[config.mk]
export PLATFORM = asap7
export DESIGN_NAME = vedic_mac_seq
export DESIGN_NICKNAME = d
export VERILOG_FILES = /design/src/rtl/vedic_mac_seq.sv
export SDC_FILE = /design/constraint.sdc
export NUM_CORES = 1
export LEC_CHECK = 0
export BUFFER_PORTS_ARGS = -buffer_cell BUFx2_ASAP7_75t_R
export CORE_ASPECT_RATIO = 1.5
export CORE_MARGIN = 2
export CORE_UTILIZATION = 49
export CORNER = TC
export DETAILED_ROUTE_END_ITERATION = 6
export GPL_ROUTABILITY_DRIVEN = 0
export PLACE_DENSITY = 0.77
export SYNTH_ARGS = -nofsm -noshare
export SYNTH_HDL_FRONTEND = slang
export SYNTH_SLANG_ARGS = --single-unit
[constraint.sdc]
# times in ps, capacitances in fF
create_clock -name clk -period 2970 [get_ports clk]
set_clock_uncertainty 20 [all_clocks]
set_input_delay 148.5 -clock clk [delete_from_list [all_inputs] [get_ports clk]]
set_output_delay 148.5 -clock clk [all_outputs]
set_load 3 [all_outputs]
[src/rtl/vedic_mac_seq.sv]
// vedic_mac_seq: sequential Urdhva-Tiryagbhyam multiplier / multiply-accumulate.
// WIDTH-bit unsigned operands are split into 4-bit digits. One digit pair is
// multiplied per cycle by a single shared 4x4 Vedic core. The shifted partial
// product is added into a working sum that is one bit wider than the
// accumulator, and that extra bit becomes the per-operation overflow flag.
module vedic_mac_seq #(
    parameter int WIDTH = 8,
    parameter int GUARD = 4
) (
    input  logic                       clk,
    input  logic                       rst_n,
    input  logic                       in_valid,
    output logic                       in_ready,
    input  logic [WIDTH-1:0]           in_a,
    input  logic [WIDTH-1:0]           in_b,
    input  logic                       in_mac,
    output logic                       out_valid,
    input  logic                       out_ready,
    output logic [2*WIDTH+GUARD-1:0]   out_result,
    output logic                       out_ovf
);

    localparam int ACC_W = 2 * WIDTH + GUARD;
    localparam int D     = WIDTH / 4;
    localparam int DW    = (D > 1) ? $clog2(D) : 1;

    localparam logic [DW-1:0] LAST_DIG = DW'(D - 1);
    localparam logic [DW-1:0] ONE_DIG  = DW'(1'b1);
    localparam logic [DW-1:0] ZERO_DIG = {DW{1'b0}};

    typedef enum logic [1:0] {
        S_IDLE = 2'd0,
        S_BUSY = 2'd1,
        S_DONE = 2'd2
    } state_t;

    // 4x4 Urdhva-Tiryagbhyam core: vertical-and-crosswise column sums with
    // ripple of the column carries, giving the 8-bit digit product.
    function automatic logic [7:0] vedic4x4(input logic [3:0] a, input logic [3:0] b);
        logic [3:0] col;
        logic [3:0] carry;
        logic [4:0] s;
        logic [7:0] p;
        carry = 4'd0;
        p     = 8'd0;
        for (int n = 0; n < 7; n++) begin
            col = 4'd0;
            for (int i = 0; i < 4; i++) begin
                for (int j = 0; j < 4; j++) begin
                    if (i + j == n) begin
                        col = col + {3'b000, a[i] & b[j]};
                    end else begin
                        col = col;
                    end
                end
            end
            s     = {1'b0, col} + {1'b0, carry};
            p[n]  = s[0];
            carry = s[4:1];
        end
        p[7] = carry[0];
        return p;
    endfunction

    state_t             state_q, state_d;
    logic [WIDTH-1:0]   a_q, a_d;
    logic [WIDTH-1:0]   b_q, b_d;
    logic [DW-1:0]      i_q, i_d;       // multiplicand digit index (k % D)
    logic [DW-1:0]      j_q, j_d;       // multiplier digit index   (k / D)
    logic [ACC_W:0]     sum_q, sum_d;   // MSB catches the carry out of ACC_W
    logic [ACC_W-1:0]   result_q, result_d;
    logic               ovf_q, ovf_d;

    logic [3:0]         a_dig_s;
    logic [3:0]         b_dig_s;
    logic [7:0]         pp_s;
    logic [DW:0]        dsum_s;
    logic [ACC_W:0]     pp_shift_s;

    // Current digit pair, its product from the shared core, and its weight 16^(i+j).
    assign a_dig_s    = 4'(a_q >> {i_q, 2'b00});
    assign b_dig_s    = 4'(b_q >> {j_q, 2'b00});
    assign pp_s       = vedic4x4(a_dig_s, b_dig_s);
    assign dsum_s     = {1'b0, i_q} + {1'b0, j_q};
    assign pp_shift_s = {{(ACC_W + 1 - 8){1'b0}}, pp_s} << {dsum_s, 2'b00};

    // Handshake flags are decoded from the state register only.
    assign in_ready   = (state_q == S_IDLE);
    assign out_valid  = (state_q == S_DONE);
    assign out_result = result_q;
    assign out_ovf    = ovf_q;

    // Next-state and datapath update: accept, digit-pair accumulation, handoff.
    always_comb begin
        state_d  = state_q;
        a_d      = a_q;
        b_d      = b_q;
        i_d      = i_q;
        j_d      = j_q;
        sum_d    = sum_q;
        result_d = result_q;
        ovf_d    = ovf_q;
        case (state_q)
            S_IDLE: begin
                if (in_valid) begin
                    state_d = S_BUSY;
                    a_d     = in_a;
                    b_d     = in_b;
                    i_d     = ZERO_DIG;
                    j_d     = ZERO_DIG;
                    sum_d   = in_mac ? {1'b0, result_q} : {(ACC_W + 1){1'b0}};
                end else begin
                    state_d = S_IDLE;
                end
            end
            S_BUSY: begin
                sum_d = sum_q + pp_shift_s;
                if ((i_q == LAST_DIG) && (j_q == LAST_DIG)) begin
                    state_d  = S_DONE;
                    result_d = sum_d[ACC_W-1:0];
                    ovf_d    = sum_d[ACC_W];
                end else if (i_q == LAST_DIG) begin
                    i_d = ZERO_DIG;
                    j_d = j_q + ONE_DIG;
                end else begin
                    i_d = i_q + ONE_DIG;
                end
            end
            S_DONE: begin
                if (out_ready) begin
                    state_d = S_IDLE;
                end else begin
                    state_d = S_DONE;
                end
            end
            default: begin
                state_d = S_IDLE;
            end
        endcase
    end

    // State and datapath registers; asynchronous reset aborts any operation.
    always_ff @(posedge clk or negedge rst_n) begin
        if (!rst_n) begin
            state_q  <= S_IDLE;
            a_q      <= {WIDTH{1'b0}};
            b_q      <= {WIDTH{1'b0}};
            i_q      <= ZERO_DIG;
            j_q      <= ZERO_DIG;
            sum_q    <= {(ACC_W + 1){1'b0}};
            result_q <= {ACC_W{1'b0}};
            ovf_q    <= 1'b0;
        end else begin
            state_q  <= state_d;
            a_q      <= a_d;
            b_q      <= b_d;
            i_q      <= i_d;
            j_q      <= j_d;
            sum_q    <= sum_d;
            result_q <= result_d;
            ovf_q    <= ovf_d;
        end
    end

endmodule

-- After elaboration in Yosys (flattened, before gate mapping)
Cells that the tools add are included.
- bits in registers: 62
- input bits: 21
- output and inout port bits: 23
- word-level logic and storage cells: 73
- add/subtract/negate cells: 18
- equal/unequal tests: 6
- shifts and indexed selects: 3
- muxes and demuxes: 14
- bitwise operators: 16
- reduce and logical (&&, ||, !) cells: 8
- operators by type and width (operator ; number):
    $pmux 21 s2 ; 1
    $add 21x21->21 ; 1
    $mux 21 ; 1
    $shl 8x4->21 ; 1
    $mux 20 ; 1
    $and 1x1->1 ; 16
    $shr 8x3->4 ; 2
    $add 1x1->2 ; 6
    $add 2x1->3 ; 3
    $add 3x1->4 ; 2
    $ne 2x2->1 const B ; 4
    $mux 1 ; 6
    $pmux 2 s3 ; 1
    $reduce_and 2->1 ; 3
    $add 4x3->5 ; 1
    $add 3x4->4 ; 1
    $mux 2 ; 2
    $pmux 1 s2 ; 2
    $reduce_and 4->1 ; 1
    $add 2x3->3 ; 1
    $reduce_and 3->1 ; 1
    $add 1x1->1 const B ; 2
    $add 1x2->2 ; 1
    $eq 2x1->1 const B ; 1
    4 further kinds ; 4

-- Logic depth before layout (Yosys ltp)
Gate-level depths: netlist of the first run.
- word-level depth: 12
- mapped depth: 31
- gate-level depth less buffers: 29

-- Worst setup path after synthesis of the first run
No wires, ideal clock.
- kind: register to register
- start: reg i_q
- end: reg sum_q[17]
- setup time: 18.9 ps
- arrival time: 1055.1 ps
- required time: 2931.1 ps
- setup slack: 1876.0 ps
- cell stages (with the launch flop): 30
- path buffers: 0
- period minus slack after synthesis: 1094.0 ps
- cell sequence: DFFASRHQNx1 > AND2x2 > AO21x1 > NOR2x1 > NOR3x1 > AO21x1 > AO32x1 > AOI22x1 > FAx1 > FAx1 > FAx1 > FAx1 > NOR3x1 > FAx1 > INVx1 > FAx1 > INVx1 > FAx1 > AND2x2 > AO21x1 > OA21x2 > AND2x2 > OA211x2 > AO21x1 > NOR3x1 > AND5x1 > OA31x2 > OR2x6 > AO32x1 > AO22x2
- cells in the longest elaborated chain, start to end: 12
- elaborated cells on any way between the ends: 35
- those cells by class: add/sub (16); shift (2); mux (1); bitwise (16)
- ends and longest elaborated chain (what ; line ; source):
    start: declaration ; 68 ; logic [DW-1:0] i_q, i_d;
    start signal: assignment ; 157 ; i_q <= i_d;
    $shr 8x3->4 ; 81 ; assign a_dig_s = 4'(a_q >> {i_q, 2'b00});
    $and 1x1->1 ; 51 ; col = col + {3'b000, a[i] & b[j]};
    $add 1x1->2 ; 51 ;
    $add 2x1->3 ; 51 ;
    $add 3x1->4, on equally long branches ; 51, 57 ;
    $add 4x3->5 ; 57 ; s = {1'b0, col} + {1'b0, carry};
    $add 3x4->4 ; 57 ;
    $add 2x3->3 ; 57 ;
    $add 1x2->2 ; 57 ;
    $shl 8x4->21 * ; 85 ; assign pp_shift_s = {{(ACC_W + 1 - 8){1'b0}}, pp_s} << {dsum_s, 2'b00};
    $add 21x21->21 * ; 117 ; sum_d = sum_q + pp_shift_s;
    $pmux 21 s2 * ; 103 ; case (state_q)
    end signal: assignment ; 150 ; sum_q <= {(ACC_W + 1){1'b0}};
    end signal: assignment ; 159 ; sum_q <= sum_d;
    end: declaration ; 70 ; logic [ACC_W:0] sum_q, sum_d;
Every way passes the cells marked *; elsewhere a longest branch is shown, timed or not.
A chain may end at the register's enable or synchronous reset.

-- Worst setup path after layout of the first run
- start: reg j_q
- end: reg ovf_q (netlist: out_ovf)
- cells in the longest elaborated chain, start to end: 11
- elaborated cells on any way between the ends: 36
- those cells by class: add/sub (16); shift (2); bitwise (16); reduce/logical (2)
- ends and longest elaborated chain (what ; line ; source):
    start: declaration ; 69 ; logic [DW-1:0] j_q, j_d;
    start signal: assignment ; 158 ; j_q <= j_d;
    $shr 8x3->4 ; 82 ; assign b_dig_s = 4'(b_q >> {j_q, 2'b00});
    $and 1x1->1 ; 51 ;
    $add 1x1->2 ; 51 ;
    $add 2x1->3 ; 51 ;
    $add 3x1->4, on equally long branches ; 51, 57 ;
    $add 4x3->5 ; 57 ;
    $add 3x4->4 ; 57 ;
    $add 2x3->3 ; 57 ;
    $add 1x2->2 ; 57 ;
    $shl 8x4->21 ; 85 ;
    $add 21x21->21 ; 117 ;
    end signal: assignment ; 161 ; ovf_q <= ovf_d;
    end: declaration ; 72 ; logic ovf_q, ovf_d;
Parallel ways exist; a longest one is shown, timed or not.

==> out/qor.yml, run 1 <==
critical_path:
  path_delay_family: "adder cells"
  cp_common_cell: "FAx1"
  crit_type: "flop to flop"
  crit_fanout: 16
  end_kind: "flop"
  critPathBufInv: 3
  crit_arrival_ps: 1300
  start_kind: "flop"
  cp_slowest_stage_delay_ps: 143
  crit_required_ps: 3007
  slowest_stage: "FAx1"
timing:
  fin_ws_ps: 1707
  clock.fmax_mhz: 792
  fin_crit_ps: 1263
  finalCritPeriodShare: 0.425
  worstMarginPinSlew_ps: 261
  fin_tns_setup_ps: 0
  hold_viol_final: 0
  setup_violations: 0
  grt_setup_unrepaired: "no"
  max_slew_margin: 0.185
  maxSlewViolCount: 0
yosys:
  yosys.area.top_type_share: 0.342
  yosysSeqAreaShare: 0.342
  synth_area_sq_um: 68.7
  async_flop_share: 1.00
  ys.flop_type: "DFFASRHQNx1"
  yosysMostFrequentCell: "AO21x1"
  synth_commonest_cells: "AO21x1, DFFASRHQNx1, INVx1"
  synth_top_area_cell: "DFFASRHQNx1"
  ys_ff_latch: 62
  ys_top_cells_by_area: "DFFASRHQNx1, AO21x1, AND2x2"
  yosysUniqueCellTypes: 46
  postSynthAreaPerCell_sq_um: 0.134
  netlist_instances: 512
  yosysWarnings: 1
clocking:
  numCtsBuffers: 9
  clock_latency_ps: 62
  post_cts_resized: 0
  cts_setup_buffers: 0
  numClockSinks: 62
  clkTransAtPathRegs_ps: 22
  cts_root_buffer: "BUFx4"
  htree_levels: 3
  postCtsHoldBufs: 0
  cts_tree: "built"
  cts_buffer_depth: 2
floorplanning:
  ios: 44
  die_h_um: 18.5
  dieWidth_um: 13.7
  start_util: 0.499
  core_sq_um: 138
  num_rows: 53
  dieArea_sq_um: 253
status:
  outcome: "complete, no violations"
detailed_routing:
  drt-total-wl_mm: 1.42
  wl_per_cell_um: 1.97
  ant_nets: 0
  viasPerCell: 6.81
  drtPass1Iterations: 4
  drt_iter0_markers: 118
  route.vias.total: 4883
  drc: 0
placed_design:
  post-place-ws_ps: 1716
  port_buffers: 43
  detailed_place_hpwl_mm: 1.10
job:
  maxCapViolCount: 0
global_route:
  grt_pass1_wl_mm: 2.25
  grt_usage: 0.0692
  gr-total-overflow: 0
  grt_max_degree: 63
  first_global_vias: 4581
hold_path:
  hold_class: "flop to flop"
final_layout:
  syn2layout_area_growth_pct: 13.1
  final_layout_size_suffix_gt1_frac: 0.331
  diodes: 0
  fillers: 752
  layout.nets: 638
## final timing paths
kind                       cells after the start             end     start  slack (ps)
min                                            1        sum_q[0]  sum_q[0]          39
min in group asynchronous                      2  out_result[10]     rst_n         107
min reg2reg                                    1        sum_q[0]  sum_q[0]          39
max                                           25         out_ovf       j_q        1707
max reg2reg                                   25         out_ovf       j_q        1707
max in group asynchronous                      2        sum_q[4]     rst_n        2769
## placed cells by master (no fill, tap or decap), drive strengths merged, types with 4 or more instances in the layout
cell type and n:
OAI21 8, NOR2 35, OR3 16, AO32 8
OA21 28, NOR3 7, AO222 4, BUF 59
FA 11, DFFASRHQN 62, OA22 4, NAND2 20
INV 63, AO21 69, AND2 38, TIEHI 62
OR2 15, AOI21 18, MAJ 6, XNOR2 22
XOR2 6, OA211 9, OAI22 6, AND3 9
## stage by stage
stage / utilization / std cells / hold slack [ps] / cell area [sq um]
floorplan: - / 573 / 36.0 / 71.4
global placement: 0.551 / 701 / 38.2 / 75.8
detailed placement: 0.551 / 701 / 38.1 / 75.8
CTS: 0.565 / 717 / 38.5 / 77.7
global route: 0.565 / 717 / 40.8 / 77.7
finish: 0.565 / 717 / 38.9 / 77.7
## registers in the layout, summed over array words and instances, names as in the netlist
signal and cells:
sum_q 21, out_result 20, a_q 8, b_q 8, state_q 2, i_q 1
j_q 1, out_ovf 1
## cell families (layout without fill, tap and decap cells)
group,count (synthesis),in the layout,share of synthesized area
buf+inv,84,122,0.0673
other cells,1,62,0.000637
flops,62,62,0.342
simple gates,150,150,0.205
compound gates,170,170,0.275
xor+xnor,28,28,0.0660
fa+ha+maj,17,17,0.0442
## worst reg2reg max path, delay by kind of cell, from the launching register on
kind	cells	stage delay, ps
buf+inv	3	81
compound gates	10	329
flops	1	118
fa+ha+maj	7	516
simple gates	4	158
xor+xnor	1	37
## final cells by class
type	count	area, sq um	share of cell area
Clock buffer	14	1.72	0.0221
Tie cell	62	2.71	0.0349
Timing Repair Buffer	45	3.31	0.0426
Multi-Input combinational cell	365	40.5	0.521
Sequential cell	62	23.5	0.302
Inverter	61	2.71	0.0349
Clock inverter	2	0.146	0.00188
Tap cell	106	3.09	0.0398
## per-layer routing
layer | vias up | global-route usage | wire [um]
M7 | - | 0 | 0
M6 | 0 | 0 | 0
M2 | 2722 | 0.133 | 452
M1 | 1856 | - | -
M3 | 262 | 0.161 | 804
M4 | 43 | 0.0186 | 117
M5 | 0 | 0.0193 | 41
Power of run 1 is left out: the tool's default activity adds up to more than one toggle a clock period on the data nets, which glitch-free logic cannot reach.
==> run 2, diff against run 1 <==
PLACE_DENSITY = 0.8   (was 0.77)
clock period = 1070 ps   (was 2970 ps; I/O delays follow)
==> out/qor.yml, run 2 (synthesis gave the netlist of run 1 again) <==
floorplanning:
  die_h_um: 18.5  # unchanged
  ios: 44  # unchanged
  core_sq_um: 138  # unchanged
  dieWidth_um: 13.7  # unchanged
  dieArea_sq_um: 253  # unchanged
  start_util: 0.499  # unchanged
  num_rows: 53  # unchanged
timing:
  fin_crit_ps: 1047  # was 1263 ps
  max_slew_margin: 0.161  # was 0.185
  setup_violations: 0  # unchanged
  fin_ws_ps: 22.8  # was 1707 ps
  grt_setup_unrepaired: "yes"  # was no
  fin_tns_setup_ps: 0  # unchanged
  clock.fmax_mhz: 955  # was 792 MHz
  hold_viol_final: 0  # unchanged
  maxSlewViolCount: 0  # unchanged
  worstMarginPinSlew_ps: 268  # was 261 ps
  finalCritPeriodShare: 0.979  # was 0.425
detailed_routing:
  drt-total-wl_mm: 1.50  # was 1.42 mm
  route.vias.total: 5173  # was 4883
  wl_per_cell_um: 1.97  # about the same
  drt_iter0_markers: 141  # was 118
  drc: 0  # unchanged
  ant_nets: 0  # unchanged
  viasPerCell: 6.82  # was 6.81
  drtPass1Iterations: 5  # was 4
clocking:
  cts_tree: "built"  # unchanged
  htree_levels: 3  # unchanged
  clock_latency_ps: 63  # was 62 ps
  cts_root_buffer: "BUFx4"  # unchanged
  cts_buffer_depth: 2  # unchanged
  clkTransAtPathRegs_ps: 22  # about the same
  numClockSinks: 62  # unchanged
  numCtsBuffers: 9  # unchanged
critical_path:
  crit_fanout: 5  # was 16
  path_delay_family: "adder cells"  # unchanged
  crit_arrival_ps: 1084  # was 1300 ps
  crit_required_ps: 1107  # was 3007 ps
  end_kind: "flop"  # unchanged
  slowest_stage: "DFFASRHQNx1"  # was FAx1
  cp_common_cell: "FAx1"  # unchanged
  critPathBufInv: 3  # unchanged
  cp_slowest_stage_delay_ps: 75  # was 143 ps
  start_kind: "flop"  # unchanged
  crit_type: "flop to flop"  # unchanged
placed_design:
  port_buffers: 43  # unchanged
  detailed_place_hpwl_mm: 1.11  # was 1.10 mm
  post-place-ws_ps: -34.7  # was 1716 ps
  place_area_sq_um: 76.6  # was 75.8 sq um
final_layout:
  layout.nets: 679  # was 638
  diodes: 0  # unchanged
  multi_input_area_sq_um: 40.9  # was 40.5 sq um
  syn2layout_area_growth_pct: 18.1  # was 13.1%
  final_layout_size_suffix_gt1_frac: 0.383  # was 0.331
  fin_area_sq_um: 81.1  # was 77.7 sq um
  largest_reg_flops: 21  # unchanged
  regMostFlops: "sum_q"  # unchanged
  register_area_sq_um: 23.5  # unchanged
  final_cell_mix: "AO21x1, BUFx2, DFFASRHQNx1, TIEHIx1, INVx1"  # was AO21x1, DFFASRHQNx1, TIEHIx1, INVx1, BUFx2
  fillers: 714  # was 752
status:
  outcome: "complete, no violations"  # unchanged
global_route:
  first_global_vias: 4806  # was 4581
  grt_pass1_wl_mm: 2.39  # was 2.25 mm
  gr-total-overflow: 0  # unchanged
  grt_usage: 0.0720  # was 0.0692
  grt_max_degree: 63  # unchanged
job:
  maxCapViolCount: 0  # unchanged
hold_path:
  hold_class: "input port to flop"  # was flop to flop
## run 2: cell count changes in the layout (fill, tap and decap cells not counted), moves of 2 or more
cell,previous run,this run
AND2x2,36,34
AO21x1,67,63
BUFx2,44,63
BUFx3,2,26
BUFx8,3,0
AND2x4,2,4
AO21x2,2,6
## run 2: repair_timing
action / 4_1_cts / 5_1_grt
endpoints found under the setup margin: 12 / 13
hold buffers: 17 / 0
pin swaps: 3 / 28
setup buffers: 2 / 15
hold endpoints to repair: 17 / 0
resized for setup: 0 / 8
## run 2: final cells by class
type | instances | share of cell area
Timing Repair Buffer | 86 | 0.0820
Clock buffer | 13 | 0.0165
Clock inverter | 3 | 0.00270
Tap cell | 106 | 0.0381
Tie cell | 62 | 0.0334
Sequential cell | 62 | 0.290
Multi-Input combinational cell | 365 | 0.504
Inverter | 61 | 0.0334
## run 2: worst reg2reg max path, delay by kind of cell (launching register included)
kind	cells	stage delay [ps]
compound gates	12	321
xor+xnor	2	80
fa+ha+maj	7	343
buf+inv	3	66
flops	1	75
simple gates	6	138
## run 2: metrics by stage
step	std cells	hold slack, ps	util
floorplan	573	12.3	-
global placement	709	38.2	0.557
detailed placement	709	38.1	0.557
CTS	744	4.64	0.579
global route	758	1.95	0.590
finish	758	5.98	0.590
## run 2: layer usage
metal | wire [um] | vias to the layer above | global-route usage
M3 | 852 | 310 | 0.165
M7 | 6 | - | 0.00245
M5 | 31 | 2 | 0.0155
M4 | 124 | 35 | 0.0198
M1 | - | 1937 | -
M6 | 0 | 2 | 0.000250
M2 | 481 | 2887 | 0.143
## run 2: final timing paths
check                      startpoint             end  slack (ps)  cells past startpoint
setup / recovery                  i_q         out_ovf          23                     30
min in group asynchronous       rst_n  out_result[10]          12                      2
hold reg to reg              sum_q[0]        sum_q[0]          40                      1
hold / removal                in_b[2]          b_q[2]           6                      3
max in group asynchronous       rst_n   out_result[5]         968                      2
setup reg to reg                  i_q         out_ovf          23                     30
Power of run 2 is left out for the same reason.
==> run 3, diff against run 2 <==
ABC_AREA = 1   (was unset)
CTS_CLUSTER_DIAMETER = 8   (was unset)
SLEW_MARGIN = 20   (was unset)
==> out/qor.yml, run 3 <==
clocking:
  htree_levels: 3  # unchanged
  cts_buffer_depth: 2  # unchanged
  clkTransAtPathRegs_ps: 24  # was 22 ps
  clock_latency_ps: 64  # was 63 ps
  cts_tree: "built"  # unchanged
  numCtsBuffers: 9  # unchanged
  cts_root_buffer: "BUFx4"  # unchanged
  numClockSinks: 62  # unchanged
final_layout:
  multi_input_area_sq_um: 42.2  # was 40.9 sq um
  layout.nets: 752  # was 679
  diodes: 0  # unchanged
  fillers: 683  # was 714
  final_common_cell: "INVx1"
  syn2layout_area_growth_pct: 17.7  # was 18.1%
  largest_reg_flops: 21  # unchanged
  final_cell_mix: "INVx1, NOR2x1, DFFASRHQNx1, TIEHIx1, BUFx2"  # was AO21x1, BUFx2, DFFASRHQNx1, TIEHIx1, INVx1
  regMostFlops: "sum_q"  # unchanged
  register_area_sq_um: 23.5  # unchanged
  fin_util: 0.595  # was 0.590
  final_layout_size_suffix_gt1_frac: 0.270  # was 0.383
timing:
  maxSlewViolCount: 0  # unchanged
  fin_ws_ps: 37.2  # was 22.8 ps
  fin_crit_ps: 1033  # was 1047 ps
  worstMarginPinSlew_ps: 221  # was 268 ps
  finalCritPeriodShare: 0.965  # was 0.979
  hold_viol_final: 0  # unchanged
  clock.fmax_mhz: 968  # was 955 MHz
  max_slew_margin: 0.311  # was 0.161
  setup_violations: 0  # unchanged
global_route:
  first_global_vias: 5051  # was 4806
  grt_pass1_wl_mm: 2.37  # was 2.39 mm
  grt_usage: 0.0673  # was 0.0720
  gr-total-overflow: 0  # unchanged
  grt_max_degree: 63  # unchanged
detailed_routing:
  wl_m2_um: 464  # was 481 um
  wl_m3_um: 808  # was 852 um
  routed-wl-m4_um: 130  # was 124 um
  ant_nets: 0  # unchanged
  route.vias.total: 5268  # was 5173
  drt_iter0_markers: 104  # was 141
  routed.top_layer: "M5"  # was M7
  drc: 0  # unchanged
  viasPerCell: 6.32  # was 6.82
  drtPass1Iterations: 4  # was 5
  wl_per_cell_um: 1.74  # was 1.97 um
  drt-total-wl_mm: 1.45  # was 1.50 mm
critical_path:
  end_kind: "flop"  # unchanged
  crit_type: "flop to flop"  # unchanged
  path_delay_family: "adder cells"  # unchanged
  cp_common_cell: "FAx1"  # unchanged
  critPathBufInv: 7  # was 3
  crit_fanout: 6  # was 5
  start_kind: "flop"  # unchanged
  crit_required_ps: 1089  # was 1107 ps
  slowest_stage: "FAx1"  # was DFFASRHQNx1
  crit_arrival_ps: 1052  # was 1084 ps
  cp_slowest_stage_delay_ps: 79  # was 75 ps
floorplanning:
  die_h_um: 18.9  # was 18.5 um
  core_sq_um: 143  # was 138 sq um
  ios: 44  # unchanged
  dieArea_sq_um: 263  # was 253 sq um
  num_rows: 54  # was 53
  dieWidth_um: 13.9  # was 13.7 um
  start_util: 0.505  # was 0.499
placed_design:
  detailed_place_hpwl_mm: 1.15  # was 1.11 mm
  post-place-ws_ps: -8.28  # was -34.7 ps
  port_buffers: 43  # unchanged
yosys:
  ys_ff_latch: 62  # unchanged
  synth_top_area_cell: "DFFASRHQNx1"  # unchanged
  postSynthAreaPerCell_sq_um: 0.125  # was 0.134 sq um
  synth_compound_area_frac: 0.240  # was 0.275
  synth_area_sq_um: 72.4  # was 68.7 sq um
  async_flop_share: 1.00  # unchanged
  synth_xor_area_frac: 0.0338  # was 0.0660
  yosysUniqueCellTypes: 35  # was 46
  synthAdderAreaFrac: 0.0346  # was 0.0442
  ys_top_cells_by_area: "DFFASRHQNx1, NOR2x1, OAI21x1"  # was DFFASRHQNx1, AO21x1, AND2x2
  synth_comb_area_leader: "simple AND/OR/NAND/NOR gates"  # was compound AO/OA/AOI/OAI gates
  yosys.area.top_type_share: 0.325  # was 0.342
  yosysWarnings: 1  # unchanged
  netlist_instances: 581  # was 512
  yosysSeqAreaShare: 0.325  # was 0.342
  ys.flop_type: "DFFASRHQNx1"  # unchanged
  synth_commonest_cells: "INVx1, NOR2x1, DFFASRHQNx1"  # was AO21x1, DFFASRHQNx1, INVx1
  yosysMostFrequentCell: "INVx1"  # was AO21x1
  synth-simple-area-share: 0.270  # was 0.205
job:
  maxCapViolCount: 0  # unchanged
hold_path:
  hold_class: "input port to flop"  # unchanged
status:
  outcome: "complete, no violations"  # unchanged
## run 3: cell count changes after synthesis, moves of 16 or more
cell | previous run | this run
AND3x1 | 9 | 25
OAI21x1 | 8 | 42
NOR2x1 | 35 | 71
AO21x1 | 67 | 50
INVx1 | 59 | 105
AOI21x1 | 18 | 38
XNOR2x2 | 19 | 3
## run 3: layout make-up
class                      count  area share
inverter                     112      0.0589
sequential                    62       0.276
clock inverter                 4     0.00411
timing repair buffer          87      0.0809
tie                           62      0.0318
clock buffer                  12      0.0161
multi-input combinational    386       0.495
tap                          108      0.0370
## run 3: kinds of logic (layout without fill, tap and decap cells)
group,Yosys count,in the layout
flip-flops,62,62
adder cells (fa/ha/maj),13,13
XOR/XNOR,15,15
AND/OR/NAND/NOR,197,197
other,1,62
buffers and inverters,132,215
AO/OA/AOI/OAI,161,161
## run 3: repair_timing
item	4_1_cts	5_1_grt
setup endpoints to repair	14	27
pin swaps	3	19
hold buffers	17	0
hold endpoints to repair	17	0
cloned	0	1
gates resized for setup	0	14
setup buffers	4	18
## run 3: final timing paths
kind                                  end  cells after the start  slack (ps)      from
max                             sum_q[19]                     32          37       j_q
min                                b_q[7]                      3           4   in_b[7]
max reg2reg                     sum_q[19]                     32          37       j_q
min reg2reg                      sum_q[4]                      1          49  sum_q[4]
max in group asynchronous        sum_q[2]                      2         963     rst_n
min in group asynchronous  out_result[14]                      2           9     rst_n
## run 3: worst register-to-register path, delay by kind of cell (launching register included)
family / cells / stage delay (ps)
fa+ha+maj: 7 / 371
simple gates: 14 / 346
buf+inv: 7 / 133
flops: 1 / 68
compound gates: 3 / 54
xor+xnor: 1 / 17
## run 3: through the flow
stage | area (sq um) | setup TNS [ps] | instances | hold slack [ps]
6_report | 85.2 | 0 | 833 | 4.01
5_1_grt | 85.2 | -26.6 | 833 | 0.854
4_1_cts | 83.0 | 0 | 814 | 3.43
3_5_place_dp | 79.7 | -29.2 | 777 | 49.6
3_3_place_gp | 79.7 | 0 | 777 | 46.7
2_1_floorplan | 75.0 | 0 | 642 | 12.3
## run 3: routing by layer
layer  GRT usage  vias to the layer above
M4        0.0210                       42
M6             0                        0
M3         0.152                      264
M1             -                     2042
M2         0.130                     2920
M5        0.0202                        0
M7             0                        -
Power of run 3 is left out for the same reason.
